Note: the PDK is modified. The flow below ran on ASAP7 with modified .lib files, in which the cells' delays, pin capacitances and power were randomly rescaled. The results are therefore not those of the original ASAP7. The other PDK files (.lef, .gds, wire RC) are unchanged.

**src/rtl/core_ma_lsu_ctrl.sv**
```systemverilog
// rtl/core_ma_lsu_ctrl.sv - LSU memory-access-stage Avalon-MM bus sequencer
//
// Purpose:
//   Takes one load/store request from the pipeline and runs it on Avalon-MM
//   master port m0. An access that straddles a 32-bit word boundary is split
//   into two word-aligned beats (word A, then word A+4). The pipeline is held
//   until the access completes. Read data is merged downstream.
//
// Ports:
//   clk, rest                 clock, synchronous active-high reset
//   mem_read / mem_write      level request, held until mem_done
//   mem_addr                  byte address
//   mem_op_data_len           access length in bytes (1, 2 or 4)
//   mem_write_data            right-aligned store data
//   mem_stall                 pipeline hold
//   mem_done                  one-cycle completion pulse
//   mem_cross_word            current access spans two words
//   avl_m0_*                  Avalon-MM master (address, read, write,
//                             byte_enable, write_data, waitrequest,
//                             read_data_valid)
module core_ma_lsu_ctrl #(
   parameter int MAX_OUTSTANDING = 2
) (
   input  logic        clk,
   input  logic        rest,
   input  logic        mem_read,
   input  logic        mem_write,
   input  logic [31:0] mem_addr,
   input  logic [2:0]  mem_op_data_len,
   input  logic [31:0] mem_write_data,
   output logic        mem_stall,
   output logic        mem_done,
   output logic        mem_cross_word,
   output logic [31:0] avl_m0_address,
   output logic        avl_m0_read,
   output logic        avl_m0_write,
   output logic [3:0]  avl_m0_byte_enable,
   output logic [31:0] avl_m0_write_data,
   input  logic        avl_m0_waitrequest,
   input  logic        avl_m0_read_data_valid
);

   typedef enum logic [2:0] {
      S_IDLE,
      S_BEAT0,
      S_BEAT1,
      S_WAIT_RD,
      S_DONE
   } state_t;

   localparam logic [1:0] MAX_CNT = 2'(MAX_OUTSTANDING);

   state_t      state_q, state_d;
   logic [1:0]  cnt_q, cnt_d;
   logic        cross_q, cross_d;
   logic [31:0] base_q, base_d;
   logic [1:0]  off_q, off_d;
   logic        rd_q, rd_d;
   logic [2:0]  len_q, len_d;
   logic [31:0] wdata_q, wdata_d;

   logic [2:0]  span_end;
   logic [7:0]  len_mask;
   logic [7:0]  be_mask;
   logic [63:0] wdata_sh;
   logic        beat1_issue;
   logic        rd_acc;
   logic        rd_ret;

   // End position of the access within a two-word window; past 4 means the
   // access spills into the next word.
   assign span_end = {1'b0, mem_addr[1:0]} + mem_op_data_len;

   always_comb begin
      len_mask = 8'h0F;
      case (len_q)
         3'd1:    len_mask = 8'h01;
         3'd2:    len_mask = 8'h03;
         default: len_mask = 8'h0F;
      endcase
   end

   assign be_mask  = len_mask << off_q;
   assign wdata_sh = {32'd0, wdata_q} << {off_q, 3'b000};

   // A second read beat must not push the outstanding count past the limit.
   assign beat1_issue = !rd_q || (cnt_q != MAX_CNT);

   always_ff @(posedge clk) begin
      if (rest) begin
         state_q <= S_IDLE;
         cnt_q   <= 2'd0;
         cross_q <= 1'b0;
         base_q  <= 32'd0;
         off_q   <= 2'd0;
         rd_q    <= 1'b0;
         len_q   <= 3'd0;
         wdata_q <= 32'd0;
      end else begin
         state_q <= state_d;
         cnt_q   <= cnt_d;
         cross_q <= cross_d;
         base_q  <= base_d;
         off_q   <= off_d;
         rd_q    <= rd_d;
         len_q   <= len_d;
         wdata_q <= wdata_d;
      end
   end

   always_comb begin
      state_d            = state_q;
      cross_d            = cross_q;
      base_d             = base_q;
      off_d              = off_q;
      rd_d               = rd_q;
      len_d              = len_q;
      wdata_d            = wdata_q;
      mem_done           = 1'b0;
      avl_m0_address     = 32'd0;
      avl_m0_read        = 1'b0;
      avl_m0_write       = 1'b0;
      avl_m0_byte_enable = 4'h0;
      avl_m0_write_data  = 32'd0;

      case (state_q)
         S_IDLE: begin
            if (mem_read || mem_write) begin
               cross_d = span_end > 3'd4;
               base_d  = {mem_addr[31:2], 2'b00};
               off_d   = mem_addr[1:0];
               rd_d    = mem_read;
               len_d   = mem_op_data_len;
               wdata_d = mem_write_data;
               state_d = S_BEAT0;
            end
         end
         S_BEAT0: begin
            avl_m0_address     = base_q;
            avl_m0_read        = rd_q;
            avl_m0_write       = !rd_q;
            avl_m0_byte_enable = rd_q ? 4'hF : be_mask[3:0];
            avl_m0_write_data  = rd_q ? 32'd0 : wdata_sh[31:0];
            if (!avl_m0_waitrequest) begin
               if (cross_q)   state_d = S_BEAT1;
               else if (rd_q) state_d = S_WAIT_RD;
               else           state_d = S_DONE;
            end
         end
         S_BEAT1: begin
            avl_m0_address     = base_q + 32'd4;
            avl_m0_read        = rd_q && beat1_issue;
            avl_m0_write       = !rd_q;
            avl_m0_byte_enable = rd_q ? 4'hF : be_mask[7:4];
            avl_m0_write_data  = rd_q ? 32'd0 : wdata_sh[63:32];
            if (beat1_issue && !avl_m0_waitrequest) begin
               state_d = rd_q ? S_WAIT_RD : S_DONE;
            end
         end
         S_WAIT_RD: begin
            // Leave once the last outstanding read has returned.
            if ((avl_m0_read_data_valid && cnt_q == 2'd1) || cnt_q == 2'd0) begin
               state_d = S_DONE;
            end
         end
         S_DONE: begin
            mem_done = 1'b1;
            state_d  = S_IDLE;
         end
         default: state_d = S_IDLE;
      endcase
   end

   // Accept and return in the same cycle net to no change; a return with
   // nothing outstanding is a stray and is dropped.
   assign rd_acc = avl_m0_read && !avl_m0_waitrequest;
   assign rd_ret = avl_m0_read_data_valid && (cnt_q != 2'd0);
   assign cnt_d  = cnt_q + {1'b0, rd_acc} - {1'b0, rd_ret};

   assign mem_cross_word = (state_q != S_IDLE) && cross_q;
   assign mem_stall      = (mem_read || mem_write) && !mem_done;

endmodule

```
**config.mk**
```make
export PLATFORM = asap7
export DESIGN_NAME = core_ma_lsu_ctrl
export DESIGN_NICKNAME = d
export VERILOG_FILES = /design/src/rtl/core_ma_lsu_ctrl.sv
export SDC_FILE = /design/constraint.sdc
export NUM_CORES = 1
export LEC_CHECK = 0
export ABC_AREA = 1
export BUFFER_PORTS_ARGS = -buffer_cell BUFx4_ASAP7_75t_R
export CAP_MARGIN = 20
export CORE_UTILIZATION = 32
export CORNER = TC
export CTS_CLUSTER_SIZE = 28
export DETAILED_ROUTE_END_ITERATION = 12
export SKIP_LAST_GASP = 1
export SLEW_MARGIN = 20
export SYNTH_ARGS = -nofsm -noshare
export SYNTH_HDL_FRONTEND = slang
export SYNTH_SLANG_ARGS = --single-unit
export TC_NLDM_LIB_FILES = /design/modified/asap7sc7p5t_AO_RVT_TT_nldm_211120.lib /design/modified/asap7sc7p5t_INVBUF_RVT_TT_nldm_220122.lib /design/modified/asap7sc7p5t_OA_RVT_TT_nldm_211120.lib /design/modified/asap7sc7p5t_SIMPLE_RVT_TT_nldm_211120.lib /design/modified/asap7sc7p5t_SEQ_RVT_TT_nldm_220123.lib
```
**constraint.sdc**
```tcl
# times in ps, capacitances in fF
create_clock -name clk -period 350 [get_ports clk]
set_input_delay 52.5 -clock clk [delete_from_list [all_inputs] [get_ports clk]]
set_output_delay 52.5 -clock clk [all_outputs]
set_load 1 [all_outputs]
```
**asap7_excerpts/config.mk**
```make
# Some lines of asap7/config.mk
# A value set with ?= is a default, which the design's own settings replace.
export DONT_USE_CELLS          = *x1p*_ASAP7* *xp*_ASAP7*
export DONT_USE_CELLS          += SDF* ICG*
export MIN_ROUTING_LAYER       ?= M2
export MIN_CLK_ROUTING_LAYER   ?= M4
export MAX_ROUTING_LAYER       ?= M7
```
**asap7_excerpts/tech.lef**
```lef
# Some lines of asap7/lef/asap7_tech_1x_201209.lef
LAYER M1
  TYPE ROUTING ;
  DIRECTION VERTICAL ;
  PITCH 0.036 ;
  WIDTH 0.018 ;
END M1
LAYER M2
  TYPE ROUTING ;
  DIRECTION HORIZONTAL ;
  WIDTH 0.018 ;
  PITCH 0.045 0.036 ;
END M2
LAYER M3
  TYPE ROUTING ;
  DIRECTION VERTICAL ;
  PITCH 0.036 ;
  WIDTH 0.018 ;
END M3
LAYER M4
  TYPE ROUTING ;
  DIRECTION HORIZONTAL ;
  PITCH 0.048 ;
  WIDTH 0.024 ;
END M4
LAYER M5
  TYPE ROUTING ;
  DIRECTION VERTICAL ;
  PITCH 0.048 ;
  WIDTH 0.024 ;
END M5
LAYER M6
  TYPE ROUTING ;
  DIRECTION HORIZONTAL ;
  PITCH 0.064 ;
  WIDTH 0.032 ;
END M6
LAYER M7
  TYPE ROUTING ;
  DIRECTION VERTICAL ;
  PITCH 0.064 ;
  WIDTH 0.032 ;
  TYPE ROUTING ;
  DIRECTION VERTICAL ;
END M7
# Some lines of asap7/lef/asap7sc7p5t_28_R_1x_220121a.lef
SITE asap7sc7p5t
  CLASS CORE ;
  SIZE 0.054 BY 0.270 ;
END asap7sc7p5t
```
**asap7_excerpts/setRC.tcl**
```tcl
# Some lines of asap7/setRC.tcl
# Resistance in kohm and capacitance in fF, per um of wire. Final timing uses extracted values instead.
set_layer_rc -layer M2 -resistance 4.62311E-02 -capacitance 1.84542E-01
set_layer_rc -layer M3 -resistance 3.63251E-02 -capacitance 1.53955E-01
set_layer_rc -layer M4 -resistance 2.03083E-02 -capacitance 1.89434E-01
set_layer_rc -layer M5 -resistance 1.93005E-02 -capacitance 1.71593E-01
set_layer_rc -layer M6 -resistance 1.18619E-02 -capacitance 1.76146E-01
set_layer_rc -layer M7 -resistance 1.25311E-02 -capacitance 1.47030E-01
set_wire_rc -signal -resistance 3.23151E-02 -capacitance 1.73323E-01
set_wire_rc -clock -resistance 5.13971E-02 -capacitance 1.44549E-01
```
**asap7_excerpts/modified/cells.lib**
```liberty
/* modified .lib: these are not the original PDK's values */
/* Excerpt of the modified library that the flow read. It holds, for a selection of cell families,
   the type with the most total area after synthesis of run 1. It also covers part of the worst
   setup path after synthesis of run 1. Delay tables are given for some arcs of that path, cut to
   the rows and columns near its slews and loads. Where several tables fit an arc's edges, the
   slowest sets its delay; tables that set no delay on this path are left out. The other tables are
   samples, cut to their first index points. Units and nominal conditions, the same in each file,
   are given once. Everything else is left out. */
/* /design/modified/asap7sc7p5t_AO_RVT_TT_nldm_211120.lib (modified) */
library (asap7sc7p5t_AO_RVT_TT_nldm_211120) {
  delay_model : table_lookup;
  capacitive_load_unit (1,ff);
  leakage_power_unit : "1pW";
  time_unit : "1ps";
  voltage_unit : "1V";
  nom_voltage : 0.7;
  lu_table_template (delay_template_7x7_x1) {
    variable_1 : input_net_transition;
    variable_2 : total_output_net_capacitance;
  }
  power_lut_template (power_template_7x7_x1) {
    variable_1 : input_transition_time;
    variable_2 : total_output_net_capacitance;
  }
  cell (AO21x1_ASAP7_75t_R) {
    area : 0.08748;
    leakage_power () {
      value : 75.2265;
    }
    pin (Y) {
      direction : output;
      function : "(A1 * A2) + (B)";
      max_capacitance : 46.08;
      timing () {
        related_pin : "A1";
        timing_sense : positive_unate;
        timing_type : combinational;
        cell_rise (delay_template_7x7_x1) {
          index_1 ("5, 10");
          index_2 ("0.72, 1.44");
          values ( \
            "15.6505, 18.7223", \
            "16.6904, 19.7607" \
          );
        }
      }
      internal_power () {
        related_pin : "B";
        when : "(!A1 * !A2)";
        rise_power (power_template_7x7_x1) {
          index_1 ("5, 10, 20");
          index_2 ("0.72, 1.44, 2.88");
          values ( \
            "0.0808576, 0.0841008, 0.086756", \
            "0.0775296, 0.0805896, 0.0833424", \
            "0.0742688, 0.0768478, 0.0803216" \
          );
        }
      }
    }
    pin (A1) {
      direction : input;
      capacitance : 0.594947;
    }
    pin (A2) {
      direction : input;
      capacitance : 0.609921;
    }
    pin (B) {
      direction : input;
      capacitance : 0.610689;
    }
  }
}
/* /design/modified/asap7sc7p5t_INVBUF_RVT_TT_nldm_220122.lib (modified) */
library (asap7sc7p5t_INVBUF_RVT_TT_nldm_211120) {
  lu_table_template (delay_template_7x7_x1) {
    variable_1 : input_net_transition;
    variable_2 : total_output_net_capacitance;
  }
  cell (BUFx2_ASAP7_75t_R) {
    area : 0.0729;
    leakage_power () {
      value : 91.4054;
    }
    pin (Y) {
      direction : output;
      function : "A";
      max_capacitance : 92.16;
    }
    pin (A) {
      direction : input;
      capacitance : 0.454137;
    }
  }
  cell (BUFx3_ASAP7_75t_R) {
    area : 0.08748;
    pin (Y) {
      direction : output;
      function : "A";
      max_capacitance : 92.16;
      timing () {
        related_pin : "A";
        timing_sense : positive_unate;
        timing_type : combinational;
        cell_rise (delay_template_7x7_x1) {
          index_1 ("5, 10");
          index_2 ("5.76, 11.52");
          values ( \
            "18.8893, 25.6626", \
            "20.4007, 27.1817" \
          );
        }
      }
    }
    pin (A) {
      direction : input;
      capacitance : 0.535152;
    }
  }
  cell (INVx1_ASAP7_75t_R) {
    area : 0.04374;
    leakage_power () {
      value : 31.7185;
    }
    pin (Y) {
      direction : output;
      function : "!A";
      max_capacitance : 46.08;
    }
    pin (A) {
      direction : input;
      capacitance : 0.750113;
    }
  }
  cell (INVx2_ASAP7_75t_R) {
    area : 0.05832;
    pin (Y) {
      direction : output;
      function : "!A";
      max_capacitance : 92.16;
      timing () {
        related_pin : "A";
        timing_sense : negative_unate;
        timing_type : combinational;
        cell_rise (delay_template_7x7_x1) {
          index_1 ("5, 10, 20");
          index_2 ("1.44, 2.88");
          values ( \
            "4.35062, 6.30788", \
            "5.54716, 7.49556", \
            "7.41737, 9.92886" \
          );
        }
      }
    }
    pin (A) {
      direction : input;
      capacitance : 1.4433;
    }
  }
}
/* /design/modified/asap7sc7p5t_OA_RVT_TT_nldm_211120.lib (modified) */
library (asap7sc7p5t_OA_RVT_TT_nldm_211120) {
  lu_table_template (delay_template_7x7_x1) {
    variable_1 : input_net_transition;
    variable_2 : total_output_net_capacitance;
  }
  power_lut_template (power_template_7x7_x1) {
    variable_1 : input_transition_time;
    variable_2 : total_output_net_capacitance;
  }
  cell (OAI21x1_ASAP7_75t_R) {
    area : 0.11664;
    leakage_power () {
      value : 64.4391;
    }
    pin (Y) {
      direction : output;
      function : "(!A1 * !A2) + (!B)";
      max_capacitance : 46.08;
      timing () {
        related_pin : "A2";
        timing_sense : negative_unate;
        timing_type : combinational;
        cell_rise (delay_template_7x7_x1) {
          index_1 ("5, 10, 20");
          index_2 ("0.72, 1.44, 2.88");
          values ( \
            "7.12922, 9.08613, 12.9697", \
            "8.06672, 10.0291, 13.9264", \
            "9.76923, 11.874, 15.7707" \
          );
        }
      }
      timing () {
        related_pin : "B";
        timing_sense : negative_unate;
        timing_type : combinational;
        when : "(!A1 * A2)";
        cell_fall (delay_template_7x7_x1) {
          index_1 ("10, 20");
          index_2 ("1.44, 2.88, 5.76");
          values ( \
            "8.19892, 11.1102, 16.8526", \
            "10.3543, 13.3674, 19.0203" \
          );
        }
      }
      internal_power () {
        related_pin : "B";
        when : "(!A1 * A2)";
        rise_power (power_template_7x7_x1) {
          index_1 ("5, 10");
          index_2 ("0.72, 1.44");
          values ( \
            "0.299214, 0.302428", \
            "0.290499, 0.296319" \
          );
        }
      }
    }
    pin (A1) {
      direction : input;
      capacitance : 0.978912;
    }
    pin (A2) {
      direction : input;
      capacitance : 0.838197;
    }
    pin (B) {
      direction : input;
      capacitance : 1.10061;
    }
  }
}
/* /design/modified/asap7sc7p5t_SIMPLE_RVT_TT_nldm_211120.lib (modified) */
library (asap7sc7p5t_SIMPLE_RVT_TT_nldm_211120) {
  lu_table_template (delay_template_7x7_x1) {
    variable_1 : input_net_transition;
    variable_2 : total_output_net_capacitance;
  }
  cell (AND2x2_ASAP7_75t_R) {
    area : 0.08748;
    leakage_power () {
      value : 103.352;
    }
    pin (Y) {
      direction : output;
      function : "(A * B)";
      max_capacitance : 92.16;
    }
    pin (A) {
      direction : input;
      capacitance : 0.410827;
    }
    pin (B) {
      direction : input;
      capacitance : 0.447374;
    }
  }
  cell (AND3x4_ASAP7_75t_R) {
    area : 0.20412;
    pin (Y) {
      direction : output;
      function : "(A * B * C)";
      max_capacitance : 184.32;
      timing () {
        related_pin : "A";
        timing_sense : positive_unate;
        timing_type : combinational;
        cell_rise (delay_template_7x7_x1) {
          index_1 ("5, 10, 20");
          index_2 ("2.88, 5.76");
          values ( \
            "16.6963, 19.486", \
            "17.6854, 20.37", \
            "19.5941, 22.3689" \
          );
        }
      }
    }
    pin (A) {
      direction : input;
      capacitance : 0.845674;
    }
    pin (B) {
      direction : input;
      capacitance : 0.809917;
    }
    pin (C) {
      direction : input;
      capacitance : 0.837072;
    }
  }
  cell (NAND2x1_ASAP7_75t_R) {
    area : 0.08748;
    leakage_power () {
      value : 64.7772;
    }
    pin (Y) {
      direction : output;
      function : "(!A) + (!B)";
      max_capacitance : 46.08;
      timing () {
        related_pin : "A";
        timing_sense : negative_unate;
        timing_type : combinational;
        cell_rise (delay_template_7x7_x1) {
          index_1 ("5, 10, 20");
          index_2 ("0.72, 1.44, 2.88");
          values ( \
            "12.0374, 15.4759, 22.1824", \
            "14.0273, 17.5786, 24.2628", \
            "18.2708, 21.7552, 28.5222" \
          );
        }
      }
    }
    pin (A) {
      direction : input;
      capacitance : 1.109;
    }
    pin (B) {
      direction : input;
      capacitance : 1.10917;
    }
  }
  cell (NOR2x1_ASAP7_75t_R) {
    area : 0.08748;
    leakage_power () {
      value : 62.3677;
    }
    pin (Y) {
      direction : output;
      function : "(!A * !B)";
      max_capacitance : 46.08;
    }
    pin (A) {
      direction : input;
      capacitance : 1.15156;
    }
    pin (B) {
      direction : input;
      capacitance : 1.16976;
    }
  }
  cell (NOR2x2_ASAP7_75t_R) {
    area : 0.1458;
    pin (Y) {
      direction : output;
      function : "(!A * !B)";
      max_capacitance : 92.16;
      timing () {
        related_pin : "A";
        timing_sense : negative_unate;
        timing_type : combinational;
        cell_rise (delay_template_7x7_x1) {
          index_1 ("10, 20, 40");
          index_2 ("1.44, 2.88, 5.76");
          values ( \
            "9.07348, 11.4882, 16.2321", \
            "11.0467, 13.7438, 18.5235", \
            "13.6804, 16.9181, 22.5723" \
          );
        }
      }
    }
    pin (A) {
      direction : input;
      capacitance : 2.22041;
    }
    pin (B) {
      direction : input;
      capacitance : 2.35845;
    }
  }
  cell (OR2x2_ASAP7_75t_R) {
    area : 0.08748;
    leakage_power () {
      value : 100.625;
    }
    pin (Y) {
      direction : output;
      function : "(A) + (B)";
      max_capacitance : 92.16;
      timing () {
        related_pin : "A";
        timing_sense : positive_unate;
        timing_type : combinational;
        cell_rise (delay_template_7x7_x1) {
          index_1 ("5, 10");
          index_2 ("1.44, 2.88");
          values ( \
            "18.1294, 21.4352", \
            "19.858, 23.1794" \
          );
        }
      }
    }
    pin (A) {
      direction : input;
      capacitance : 0.526986;
    }
    pin (B) {
      direction : input;
      capacitance : 0.541595;
    }
  }
  cell (TIELOx1_ASAP7_75t_R) {
    area : 0.04374;
    leakage_power () {
      value : 0.844351;
    }
    pin (L) {
      direction : output;
      function : "0";
    }
  }
  cell (XOR2x2_ASAP7_75t_R) {
    area : 0.16038;
    leakage_power () {
      value : 129.219;
    }
    pin (Y) {
      direction : output;
      function : "(A * !B) + (!A * B)";
      max_capacitance : 92.16;
      timing () {
        related_pin : "A";
        timing_sense : positive_unate;
        timing_type : combinational;
        when : "!B";
        cell_rise (delay_template_7x7_x1) {
          index_1 ("5, 10");
          index_2 ("1.44, 2.88, 5.76");
          values ( \
            "21.7255, 25.41, 31.7247", \
            "22.8632, 26.5452, 32.8598" \
          );
        }
      }
    }
    pin (A) {
      direction : input;
      capacitance : 0.893212;
    }
    pin (B) {
      direction : input;
      capacitance : 0.94287;
    }
  }
}
/* /design/modified/asap7sc7p5t_SEQ_RVT_TT_nldm_220123.lib (modified) */
library (asap7sc7p5t_SEQ_RVT_TT_nldm_220123) {
  lu_table_template (delay_template_7x7) {
    variable_1 : input_net_transition;
    variable_2 : total_output_net_capacitance;
  }
  power_lut_template (passive_power_template_7x1) {
    variable_1 : input_transition_time;
  }
  cell (DFFHQNx1_ASAP7_75t_R) {
    area : 0.2916;
    leakage_power () {
      value : 94.1922;
    }
    pin (QN) {
      direction : output;
      function : "IQN";
      max_capacitance : 46.08;
      timing () {
        related_pin : "CLK";
        timing_sense : non_unate;
        timing_type : rising_edge;
        cell_fall (delay_template_7x7) {
          index_1 ("5, 10");
          index_2 ("2.88, 5.76");
          values ( \
            "35.9564, 43.5364", \
            "37.0167, 44.597" \
          );
        }
      }
    }
    pin (CLK) {
      direction : input;
      capacitance : 0.441504;
      internal_power () {
        when : "(!D * !QN)";
        fall_power (passive_power_template_7x1) {
          index_1 ("5, 10");
          values ( \
            "0.367256, 0.365059" \
          );
        }
      }
    }
    pin (D) {
      direction : input;
      capacitance : 0.519704;
    }
    ff (IQN,IQNN) {
      clocked_on : "CLK";
      next_state : "!D";
    }
  }
}
```
Results with the modified .lib:
# Cells and area after synthesis of run 1, for the excerpt's cell types

Instances and area:

| library cell     | number | area (µm²) |
|---|---|---|
| DFFHQNx1         | 74     | 21.578 |
| OAI21x1          | 117    | 13.647 |
| AO21x1           | 140    | 12.247 |
| INVx1            | 160    | 6.998 |
| AND2x2           | 67     | 5.861 |
| NOR2x1           | 33     | 2.887 |
| BUFx2            | 32     | 2.333 |
| BUFx3            | 10     | 0.875 |
| XOR2x2           | 4      | 0.642 |
| AND3x4           | 2      | 0.408 |
| INVx2            | 6      | 0.350 |
| NOR2x2           | 2      | 0.292 |
| OR2x2            | 3      | 0.262 |
| NAND2x1          | 2      | 0.175 |
| TIELOx1          | 1      | 0.044 |
| other types (13) | 131    | 14.784 |
| total            | 784    | 83.383 |

# Cell delays on the worst setup path before layout of run 1

OpenSTA, ideal clock, no wires.

Kind: register to output
Clock arrival at the launching flip-flop: 0.0 ps

Arcs:

| library cell | arc     | edge in and out | input slew (ps) | load capacitance (fF) | arc delay (ps) |
|---|---|---|---|---|---|
| DFFHQNx1     | CLK->QN | rise->fall      | 0.0             | 4.54                  | 39.3 |
| NOR2x2       | A->Y    | fall->rise      | 27.7            | 2.20                  | 13.6 |
| AND3x4       | A->Y    | rise->rise      | 15.6            | 3.06                  | 18.9 |
| AND3x1       | A->Y    | rise->rise      | 9.8             | 0.54                  | 14.6 |
| BUFx3        | A->Y    | rise->rise      | 7.4             | 6.05                  | 20.0 |
| AND3x4       | A->Y    | rise->rise      | 18.8            | 3.34                  | 19.8 |
| INVx2        | A->Y    | rise->fall      | 10.3            | 2.51                  | 6.2 |
| OAI21x1      | A2->Y   | fall->rise      | 7.1             | 1.10                  | 8.6 |
| OAI21x1      | B->Y    | rise->fall      | 12.2            | 1.44                  | 8.7 |
| INVx2        | A->Y    | fall->rise      | 10.7            | 1.00                  | 5.1 |

Data arrival time: 154.7 ps
Required time: 297.5 ps
Path slack: 142.8 ps

Results with the modified .lib:
==> impl_metrics.py, run 1 <==
metrics = {
    "route": {
        "initialDrtViolationCount": 194,
        "drc_errors": 0,
        "avgViaCountPerCell": 6.65,
        "detailedRoute.firstPassIterationCount": 6,
        "drt-total-wl_um": 2070,
        "route.antenna.remaining_nets": 0,
        "dr_total_vias": 6805,
        "routedWlPerCell_um": 2.03,
    },
    "setup_path": {
        "endpoint_kind": "output port",
        "worstRegToRegCells": 7,
        "timing.critical_path.fanout_max": 18,
        "critPathRequiredTime_ps": 298,
        "critPathLaunchType": "register",
        "critical_path_depth": 8,
        "cp_num_buf_inv": 3,
        "timing.critical_path.max_delay_family": "buffers and inverters",
        "path_cells": "INVx1 > AND3x1 > AND2x2 > INVx2 > AO21x1 > AO21x1 > OAI21x1 > BUFx4",
        "critPathMostFrequentCell": "AO21x1_ASAP7_75t_R",
        "cpPeakStageDelay_ps": 38,
        "regToRegEndpoint": "base_q[15]$_SDFFE_PP0P_",
        "rr_startpoint": "state_q[2]$_SDFFE_PP0P_",
        "timing.setup.critical_path_class": "register to output port",
        "r2r_slack_ps": 122,
        "critical_path_top_delay_cell": "DFFHQNx1_ASAP7_75t_R",
        "crit_end": "avl_m0_write_data[16]",
        "worst-endpoint-arrival_ps": 252,
        "worstSetupStartpoint": "state_q[0]$_SDFFE_PP0P_",
    },
    "power": {
        "p_clk_share_pct": 9.5,
        "vdd.ir_drop.worst_v": 0.00432,
        "net-switching-power_mw": 0.823,
        "power.static_leakage_nw": 54.4,
        "power.density_nw_per_um2": 16800,
        "internal-power_mw": 0.841,
        "relative_contribution_of_sequential_cells_to_total_power_pct": 24.6,
        "p_comb_share_pct": 65.8,
        "post-layout-total-power_mw": 1.66,
        "power_switching_share_pct": 49.5,
    },
    "floorplanning": {
        "ioPinCount": 146,
        "fp-row-count": 59,
        "coreArea_um2": 256,
        "die_width_um": 18.1,
        "fp.dieArea_um2": 329,
        "die_h_um": 18.1,
        "initial_core_util_pct": 32.5,
    },
    "grt": {
        "grt_overflow_total": 0,
        "global_route.peak_usage_layer": "M2",
        "global_route_usage_over_all_layers_pct": 7.61,
        "grt_pass1_vias": 6180,
        "global_route.usage.m4_pct": 2.02,
        "gr-usage-m2_pct": 18.4,
        "use_m3_pct": 14.4,
        "grt_start_max_net_pins": 53,
        "grt_pass1_wl_um": 3150,
    },
    "clock_tree": {
        "clock_latency_ps": 54,
        "ctsHoldBuffers": 0,
        "cts.sinks": 74,
        "numCtsBuffers": 9,
        "post_cts_setup_inserts": 0,
        "cts.clk_slew.worst_paths_ps": 22,
        "cts_resized": 0,
        "cts-root-to-sink-buffers": 2,
        "htree_levels": 3,
        "clock_tree_from_tritoncts": "built",
        "cts_root_cell": "BUFx4_ASAP7_75t_R",
    },
    "synthesis": {
        "main_combinational_cell_family_by_area_after_synthesis": "compound AO/OA/AOI/OAI gates",
        "syn-mean-instance-area_um2": 0.106,
        "synth-async-reset-ratio_pct": 0,
        "yosys_warnings": 1,
        "synth_fa_ha_area_share_pct": 0,
        "ys_top_cells_by_count": "160 x INVx1_ASAP7_75t_R, 140 x AO21x1_ASAP7_75t_R, 117 x OAI21x1_ASAP7_75t_R",
        "synth_top_cells_by_area": "DFFHQNx1_ASAP7_75t_R 26%, OAI21x1_ASAP7_75t_R 16%, AO21x1_ASAP7_75t_R 15%, INVx1_ASAP7_75t_R 8.4%, AND2x2_ASAP7_75t_R 7.0%",
        "synth.largest_area_cell": "DFFHQNx1_ASAP7_75t_R",
        "synth_top_area_share_pct": 25.9,
        "seq_total_area_yosys_pct": 25.9,
        "post_synthesis_xor_xnor_area_fraction_pct": 0.769,
        "netlist-cell-type-count": 28,
        "yosys_register_bits": 74,
        "synth.most_common_cell": "INVx1_ASAP7_75t_R",
        "mappedNetlistArea_um2": 83.4,
        "synth_cells": 784,
        "ys.flop_type": "DFFHQNx1_ASAP7_75t_R",
        "synth-compound-area-share_pct": 40.7,
        "post_synth_and_or_nand_nor_area_fraction_pct": 17.6,
    },
    "final_layout": {
        "layoutNonFillerInstCount": 1023,
        "final_nets": 973,
        "area.growth.synth_to_final_pct": 19.1,
        "insertedDiodeCount": 0,
        "drive_gt1_share_pct": 31.6,
        "fin_util_pct": 38.7,
        "post-route-cell-area_um2": 99.3,
    },
    "timing": {
        "worst_slack_ps": 45.3,
        "fin_hold_ws_ps": 30.9,
        "setup_violation_total_in_the_final_timing_report": 0,
        "rsz_0062_raised_after_global_routing": "false",
        "fmaxAchievable_mhz": 3280,
        "fin_crit_ps": 305,
        "finalHoldViolations": 0,
        "totalNegativeSetupSlack_ps": 0,
        "layout_worst_path_cycle_share_pct": 87.0,
        "slew_viol_final": 0,
        "fin_worst_skew_ps": 3.35,
        "slew_headroom_pct": 58.5,
        "worst_pin_slew_ps": 133,
    },
    "placed_design": {
        "dp.final_hpwl_um": 1620,
        "place_worst_setup_slack_ps": 102,
        "finalWeightedCongestion": 0.564,
        "detailed_place.area_um2": 97.9,
        "place.detailed.instances": 1007,
        "portBuffers": 143,
    },
    "hold_path": {
        "worst_hold_startpoint": "mem_addr[8]",
        "min-delay-path-class": "input pin to register",
    },
    "flow_run": {
        "drv_cap": 0,
    },
    "outcome": {
        "status": "complete, no violations",
    },
}
-- power groups by stage --
stage	clock network, mW	registers (mW)	logic, mW
after floorplan	0	0.386	0.919
after global placement	0	0.416	1.10
after detailed placement	0	0.415	1.10
after CTS	0.162	0.409	1.10
after global routing	0.169	0.418	1.16
final	0.159	0.410	1.10
-- layer usage --
metal	routed length (um)	vias to the layer above
M1	-	2779
M2	886	3560
M3	943	353
M4	145	113
M5	96	0
M6	0	0
M7	0	-
-- flip-flops by register name, indices dropped and copies added (netlist names) --
name	flops
base_q	30
cnt_q	2
cross_q	1
len_q	3
off_q	2
rd_q	1
state_q	3
wdata_q	32
-- cells in the final DEF, fill, tap and decap left out --
master | Yosys | final
BUFx3_ASAP7_75t_R | 10 | 10
AND3x4_ASAP7_75t_R | 2 | 2
INVx2_ASAP7_75t_R | 6 | 9
OA21x2_ASAP7_75t_R | 20 | 20
NOR2x1_ASAP7_75t_R | 33 | 33
AO221x1_ASAP7_75t_R | 1 | 1
AND4x1_ASAP7_75t_R | 8 | 8
AND3x2_ASAP7_75t_R | 2 | 2
NAND2x1_ASAP7_75t_R | 2 | 2
AOI22x1_ASAP7_75t_R | 1 | 1
INVx4_ASAP7_75t_R | 0 | 2
OAI22x1_ASAP7_75t_R | 12 | 12
BUFx6f_ASAP7_75t_R | 9 | 4
AND2x2_ASAP7_75t_R | 67 | 67
AO32x1_ASAP7_75t_R | 10 | 10
BUFx2_ASAP7_75t_R | 32 | 1
AND3x1_ASAP7_75t_R | 36 | 36
AOI21x1_ASAP7_75t_R | 24 | 24
BUFx4_ASAP7_75t_R | 0 | 152
XOR2x2_ASAP7_75t_R | 4 | 4
OR2x2_ASAP7_75t_R | 3 | 3
INVx1_ASAP7_75t_R | 160 | 159
INVx3_ASAP7_75t_R | 2 | 4
AND2x4_ASAP7_75t_R | 4 | 4
TIELOx1_ASAP7_75t_R | 1 | 2
DFFHQNx1_ASAP7_75t_R | 74 | 74
AO21x1_ASAP7_75t_R | 140 | 140
OAI21x1_ASAP7_75t_R | 117 | 117
NOR2x2_ASAP7_75t_R | 2 | 2
-- cells by family after synthesis --
group / Yosys count
xor+xnor: 4
other cells: 1
compound gates: 325
simple gates: 159
flops: 74
buf+inv: 221
-- area by class of cell --
type                            instances  area [um2]
Tie cell                                2      0.0875
Multi-Input combinational cell        488        49.2
Fill cell                            1400         157
Timing Repair Buffer                  157        16.1
Clock inverter                          6       0.437
Sequential cell                        74        21.6
Inverter                              168        7.51
Clock buffer                           10       0.991
Tap cell                              118        3.44
-- tightest hold or removal path, stage by stage --
cell	delay, ps
BUFx4_ASAP7_75t_R	19
OAI21x1_ASAP7_75t_R	7
AO21x1_ASAP7_75t_R	12
INVx1_ASAP7_75t_R	4
-- how the worst min path moves through the flow --
| stage | endpoint | slack (ps) | cells after the start |
|---|---|---|---|
| floorplan | len_q[2]$_SDFFE_PP0P_ | 43 | 2 |
| global placement | base_q[17]$_SDFFE_PP0P_ | 44 | 2 |
| detailed placement | base_q[31]$_SDFFE_PP0P_ | 44 | 2 |
| CTS | base_q[8]$_SDFFE_PP0P_ | 29 | 4 |
| global route | base_q[7]$_SDFFE_PP0P_ | 28 | 4 |
| finish | base_q[8]$_SDFFE_PP0P_ | 31 | 4 |
Power figures use the tool's default switching activity.
==> inputs of run 2 (changes only) <==
--- a/config.mk
+++ b/config.mk
@@ -12,6 +12,7 @@
 export CORNER = TC
 export CTS_CLUSTER_SIZE = 28
 export DETAILED_ROUTE_END_ITERATION = 12
+export PLACE_DENSITY = 0.51
 export SKIP_LAST_GASP = 1
 export SLEW_MARGIN = 20
 export SYNTH_ARGS = -nofsm -noshare
Results with the modified .lib:
==> run 2 against run 1 <==
Effect of this change: sequential share of layout area about the same; final cell count down 0.20%; routed wire length is 2.1% higher; first-iteration DRC count fell by 24%; critical path depth shrank 1; via count fell by 3.0%; combinational power about the same; cell area grew 0.15%; non-clock buffer count is 2 lower.
==> impl_metrics.py, run 2 (synthesis gave the netlist of run 1 again) <==
metrics = {
    "outcome": {
        "status": "complete, no violations",
    },
    "floorplanning": {
        "coreArea_um2": 256,
        "initial_core_util_pct": 32.5,
        "fp.dieArea_um2": 329,
        "die_width_um": 18.1,
        "fp-row-count": 59,
        "ioPinCount": 146,
        "die_h_um": 18.1,
    },
    "power": {
        "net-switching-power_mw": 0.822,
        "power.static_leakage_nw": 54.6,
        "power.density_nw_per_um2": 17000,
        "p_clk_share_pct": 10.9,
        "vdd.ir_drop.worst_v": 0.00662,
        "relative_contribution_of_sequential_cells_to_total_power_pct": 24.4,
        "p_comb_share_pct": 64.7,
        "power_switching_share_pct": 48.7,
        "internal-power_mw": 0.866,
    },
    "final_layout": {
        "largest_register": "wdata_q",
        "final_nets": 971,
        "area.growth.synth_to_final_pct": 19.3,
        "drive_gt1_share_pct": 31.5,
        "insertedDiodeCount": 0,
        "largestRegisters": "wdata_q x32, base_q x30",
        "layout.cells.most_common_list": "159 x INVx1_ASAP7_75t_R, 152 x BUFx4_ASAP7_75t_R, 140 x AO21x1_ASAP7_75t_R, 117 x OAI21x1_ASAP7_75t_R, 74 x DFFHQNx1_ASAP7_75t_R",
        "layoutNonFillerInstCount": 1021,
        "largest_register_ffs": 32,
        "final_common_cell": "INVx1_ASAP7_75t_R",
    },
    "clock_tree": {
        "cts_root_cell": "BUFx4_ASAP7_75t_R",
        "cts.clk_slew.worst_paths_ps": 23,
        "numCtsBuffers": 9,
        "cts_resized": 0,
        "ctsHoldBuffers": 0,
        "htree_levels": 3,
        "cts-root-to-sink-buffers": 2,
        "clock_tree_from_tritoncts": "built",
        "cts.sinks": 74,
        "clock_latency_ps": 54,
        "post_cts_setup_inserts": 0,
    },
    "timing": {
        "rsz_0062_raised_after_global_routing": "false",
        "fin_worst_skew_ps": 3.48,
        "slew_viol_final": 0,
        "finalHoldViolations": 0,
        "slew_headroom_pct": 56.8,
        "totalNegativeSetupSlack_ps": 0,
        "fmaxAchievable_mhz": 3250,
        "setup_violation_total_in_the_final_timing_report": 0,
        "layout_worst_path_cycle_share_pct": 88.0,
        "fin_crit_ps": 308,
        "worst_pin_slew_ps": 138,
    },
    "hold_path": {
        "min-delay-path-class": "input pin to register",
        "holdPathStages": 4,
    },
    "setup_path": {
        "worstRegToRegCells": 7,
        "crit_end": "avl_m0_write_data[20]",
        "worst-endpoint-arrival_ps": 255,
        "regToRegEndpoint": "wdata_q[13]$_SDFFE_PP0P_",
        "critPathRequiredTime_ps": 298,
        "rr_startpoint": "state_q[2]$_SDFFE_PP0P_",
        "path_cells": "INVx2 > NOR2x1 > INVx1 > AO21x1 > AO21x1 > OAI21x1 > BUFx4",
        "timing.critical_path.fanout_max": 34,
        "endpoint_kind": "output port",
        "worstSetupStartpoint": "off_q[0]$_SDFFE_PP0P_",
        "critPathMostFrequentCell": "AO21x1_ASAP7_75t_R",
        "timing.setup.critical_path_class": "register to output port",
        "critPathLaunchType": "register",
        "r2r_slack_ps": 127,
        "critical_path_top_delay_cell": "INVx2_ASAP7_75t_R",
        "cpPeakStageDelay_ps": 50,
    },
    "grt": {
        "grt_pass1_vias": 6207,
        "grt_pass1_wl_um": 3250,
        "global_route_usage_over_all_layers_pct": 7.88,
        "grt_overflow_total": 0,
        "grt_start_max_net_pins": 46,
    },
    "placed_design": {
        "place.detailed.instances": 1005,
        "dp.final_hpwl_um": 1630,
        "finalWeightedCongestion": 0.556,
        "portBuffers": 143,
    },
    "route": {
        "drc_errors": 0,
        "routedWlPerCell_um": 2.07,
        "detailedRoute.firstPassIterationCount": 3,
        "dr_total_vias": 6598,
        "initialDrtViolationCount": 148,
        "avgViaCountPerCell": 6.46,
        "drt-total-wl_um": 2120,
        "route.antenna.remaining_nets": 0,
    },
    "flow_run": {
        "drv_cap": 0,
    },
}
[run 2: power by group through the flow]
stage	Sequential, mW	Combinational, mW	Clock [mW]
6_report	0.411	1.09	0.184
5_1_grt	0.421	1.16	0.198
4_1_cts	0.412	1.10	0.190
3_5_place_dp	0.419	1.10	0
3_3_place_gp	0.420	1.10	0
2_1_floorplan	0.386	0.919	0
[run 2: final cells by class]
type | count | area (um2)
Fill cell | 1405 | 157
Multi-Input combinational cell | 488 | 49.2
Sequential cell | 74 | 21.6
Timing Repair Buffer | 155 | 15.9
Inverter | 168 | 7.51
Tap cell | 118 | 3.44
Clock buffer | 12 | 1.43
Clock inverter | 4 | 0.321
Tie cell | 2 | 0.0875
[run 2: critical path, delay by kind of cell, from the launching register on]
kind | cells | cell delay, ps
AND/OR/NAND/NOR | 1 | 22
buffers and inverters | 3 | 85
AO/OA/AOI/OAI | 3 | 43
flip-flops | 1 | 37
[run 2: worst min path at each step]
stage	start	end
after global placement	base_q[27]$_SDFFE_PP0P_	base_q[27]$_SDFFE_PP0P_
final	mem_addr[9]	base_q[9]$_SDFFE_PP0P_
after detailed placement	base_q[17]$_SDFFE_PP0P_	base_q[17]$_SDFFE_PP0P_
after global routing	mem_addr[13]	base_q[13]$_SDFFE_PP0P_
after CTS	mem_addr[9]	base_q[9]$_SDFFE_PP0P_
after floorplan	len_q[2]$_SDFFE_PP0P_	len_q[2]$_SDFFE_PP0P_
[run 2: metrics by stage]
step	util (%)	worst slack, ps	hold WS, ps	area [um2]	power, mW
after floorplan	-	143	43.1	83.4	1.30
after global placement	38.1	108	44.5	97.7	1.52
after detailed placement	38.1	108	44.2	97.7	1.52
after CTS	38.8	46.5	28.5	99.5	1.70
after global routing	38.8	32.8	26.5	99.5	1.78
final	38.8	42.2	31.4	99.5	1.69
[run 2: layer usage]
| metal | vias to the layer above | wire, um | track usage [%] |
|---|---|---|---|
| M1 | 2775 | - | - |
| M2 | 3449 | 983 | 20.1 |
| M3 | 279 | 928 | 14.1 |
| M4 | 95 | 119 | 2.12 |
| M5 | 0 | 84 | 2.34 |
| M6 | 0 | 0 | 0 |
| M7 | - | 0 | 0 |
==> inputs of run 3 (changes only) <==
--- a/config.mk
+++ b/config.mk
@@ -8,11 +8,12 @@
 export ABC_AREA = 1
 export BUFFER_PORTS_ARGS = -buffer_cell BUFx4_ASAP7_75t_R
 export CAP_MARGIN = 20
-export CORE_UTILIZATION = 32
+export CORE_MARGIN = 2.5
+export CORE_UTILIZATION = 59
 export CORNER = TC
 export CTS_CLUSTER_SIZE = 28
 export DETAILED_ROUTE_END_ITERATION = 12
-export PLACE_DENSITY = 0.51
+export PLACE_DENSITY = 0.85
 export SKIP_LAST_GASP = 1
 export SLEW_MARGIN = 20
 export SYNTH_ARGS = -nofsm -noshare
Results with the modified .lib:
==> run 3 against run 2 <==
Effect of this change: total power about the same; worst hold slack better by 1.1 ps; critical path depth increased by 1; via count grew 3.3%; core utilization grew 33 points; non-clock buffer count is the same; maximum frequency shrank 4.0%; cell area down 0.88%; clock skew down 0.81 ps; critical path type unchanged.
==> impl_metrics.py, run 3 (synthesis gave the netlist of run 1 again) <==
metrics = {
    "clock_tree": {
        "cts-root-to-sink-buffers": 2,
        "post_cts_setup_inserts": 0,
        "clock_latency_ps": 53,
        "cts_root_cell": "BUFx4_ASAP7_75t_R",
        "numCtsBuffers": 9,
        "htree_levels": 3,
        "ctsHoldBuffers": 0,
        "cts_resized": 0,
        "clock_tree_from_tritoncts": "built",
        "cts.sinks": 74,
        "cts.clk_slew.worst_paths_ps": 21,
    },
    "outcome": {
        "status": "complete, no violations",
    },
    "final_layout": {
        "layout.cells.most_common_list": "159 x INVx1_ASAP7_75t_R, 152 x BUFx4_ASAP7_75t_R, 140 x AO21x1_ASAP7_75t_R, 117 x OAI21x1_ASAP7_75t_R, 74 x DFFHQNx1_ASAP7_75t_R",
        "final_common_cell": "INVx1_ASAP7_75t_R",
        "area.growth.synth_to_final_pct": 18.2,
        "largest_register": "wdata_q",
        "fillers": 726,
        "drive_gt1_share_pct": 31.5,
        "largestRegisters": "wdata_q x32, base_q x30",
        "insertedDiodeCount": 0,
        "largest_register_ffs": 32,
        "final_nets": 971,
    },
    "power": {
        "power.static_leakage_nw": 54.7,
        "internal-power_mw": 0.873,
        "power.density_nw_per_um2": 17100,
        "power_switching_share_pct": 48.3,
        "p_comb_share_pct": 64.8,
        "post-layout-total-power_mw": 1.69,
        "relative_contribution_of_sequential_cells_to_total_power_pct": 24.3,
        "p_clk_share_pct": 10.9,
        "net-switching-power_mw": 0.814,
        "vdd.ir_drop.worst_v": 0.00597,
    },
    "timing": {
        "worst_pin_slew_ps": 133,
        "slew_viol_final": 0,
        "finalHoldViolations": 0,
        "setup_violation_total_in_the_final_timing_report": 0,
        "layout_worst_path_cycle_share_pct": 91.6,
        "totalNegativeSetupSlack_ps": 0,
        "fmaxAchievable_mhz": 3120,
        "fin_worst_skew_ps": 2.67,
        "rsz_0062_raised_after_global_routing": "false",
        "fin_crit_ps": 321,
        "slew_headroom_pct": 58.4,
    },
    "route": {
        "dr_total_vias": 6819,
        "detailedRoute.firstPassIterationCount": 4,
        "drc_errors": 0,
        "routedWlPerCell_um": 2.11,
        "avgViaCountPerCell": 6.89,
        "initialDrtViolationCount": 151,
        "drt-total-wl_um": 2080,
        "route.antenna.remaining_nets": 0,
    },
    "floorplanning": {
        "die_h_um": 16.9,
        "fp.dieArea_um2": 285,
        "die_width_um": 16.9,
        "fp-row-count": 43,
        "coreArea_um2": 137,
        "initial_core_util_pct": 60.7,
        "ioPinCount": 146,
    },
    "placed_design": {
        "finalWeightedCongestion": 0.582,
        "portBuffers": 143,
        "dp.final_hpwl_um": 1700,
    },
    "hold_path": {
        "min-delay-path-class": "input pin to register",
    },
    "grt": {
        "global_route_usage_over_all_layers_pct": 8.78,
        "grt_pass1_vias": 6530,
        "grt_pass1_wl_um": 3260,
        "grt_overflow_total": 0,
        "grt_start_max_net_pins": 62,
    },
    "setup_path": {
        "timing.critical_path.fanout_max": 18,
        "endpoint_kind": "output port",
        "worst-endpoint-arrival_ps": 268,
        "timing.setup.critical_path_class": "register to output port",
        "critPathLaunchType": "register",
        "r2r_slack_ps": 117,
        "critPathRequiredTime_ps": 298,
    },
    "flow_run": {
        "drv_cap": 0,
    },
}
## run 3: cell count changes in the layout (fill, tap and decap cells not counted), sizes merged
cell	previous run	this run
BUF	167	168
INV	172	171
## run 3: power groups by stage
stage | clock [mW] | combinational, mW | sequential, mW
floorplan | 0 | 0.919 | 0.386
global placement | 0 | 1.07 | 0.413
detailed placement | 0 | 1.09 | 0.415
CTS | 0.186 | 1.09 | 0.409
global route | 0.194 | 1.15 | 0.417
finish | 0.184 | 1.09 | 0.410
## run 3: worst max-delay path, stage by stage (launching register included)
cell and delay, ps:
DFFHQNx1_ASAP7_75t_R 37, INVx1_ASAP7_75t_R 14, AND3x1_ASAP7_75t_R 34, AND2x2_ASAP7_75t_R 34
INVx2_ASAP7_75t_R 18, AO21x1_ASAP7_75t_R 24, AO21x1_ASAP7_75t_R 22, OAI21x1_ASAP7_75t_R 6
BUFx4_ASAP7_75t_R 22
## run 3: final cells by class
| class | count | area (um2) | share of cell area (%) |
|---|---|---|---|
| clock buffers | 13 | 1.55 | 1.57 |
| well taps | 86 | 2.51 | 2.54 |
| inverters | 168 | 7.51 | 7.62 |
| flip-flops and latches | 74 | 21.6 | 21.9 |
| clock inverters | 3 | 0.204 | 0.207 |
| tie cells | 2 | 0.0875 | 0.0887 |
| repair buffers | 155 | 15.9 | 16.2 |
| multi-input cells | 488 | 49.2 | 49.9 |
## run 3: worst paths after layout
kind	startpoint	to	depth (start not counted)
worst max register to register	state_q[2]$_SDFFE_PP0P_	wdata_q[28]$_SDFFE_PP0P_	7
worst max-delay path	state_q[0]$_SDFFE_PP0P_	avl_m0_write_data[19]	8
worst min register to register	base_q[28]$_SDFFE_PP0P_	base_q[28]$_SDFFE_PP0P_	2
worst min-delay path	mem_addr[9]	base_q[9]$_SDFFE_PP0P_	4
## run 3: routing by layer
layer  vias to the layer above  wire length (um)  GRT usage, %
M1                        2775                 -             -
M5                           2               153          4.04
M2                        3530               743          18.4
M7                           -                 0             0
M4                         113               271          4.25
M3                         399               915          16.4
M6                           0                 0             0
## run 3: metrics by stage
step | area, um2 | worst slack (ps) | hold WS [ps] | cells | util, %
after detailed placement | 96.8 | 90.5 | 44.3 | 973 | 70.5
final | 98.6 | 29.4 | 32.5 | 989 | 71.8
after floorplan | 83.4 | 143 | 43.1 | 785 | -
after global routing | 98.6 | 18.5 | 29.3 | 989 | 71.8
after CTS | 98.6 | 32.1 | 31.1 | 989 | 71.8
after global placement | 96.8 | 95.9 | 44.2 | 973 | 70.5
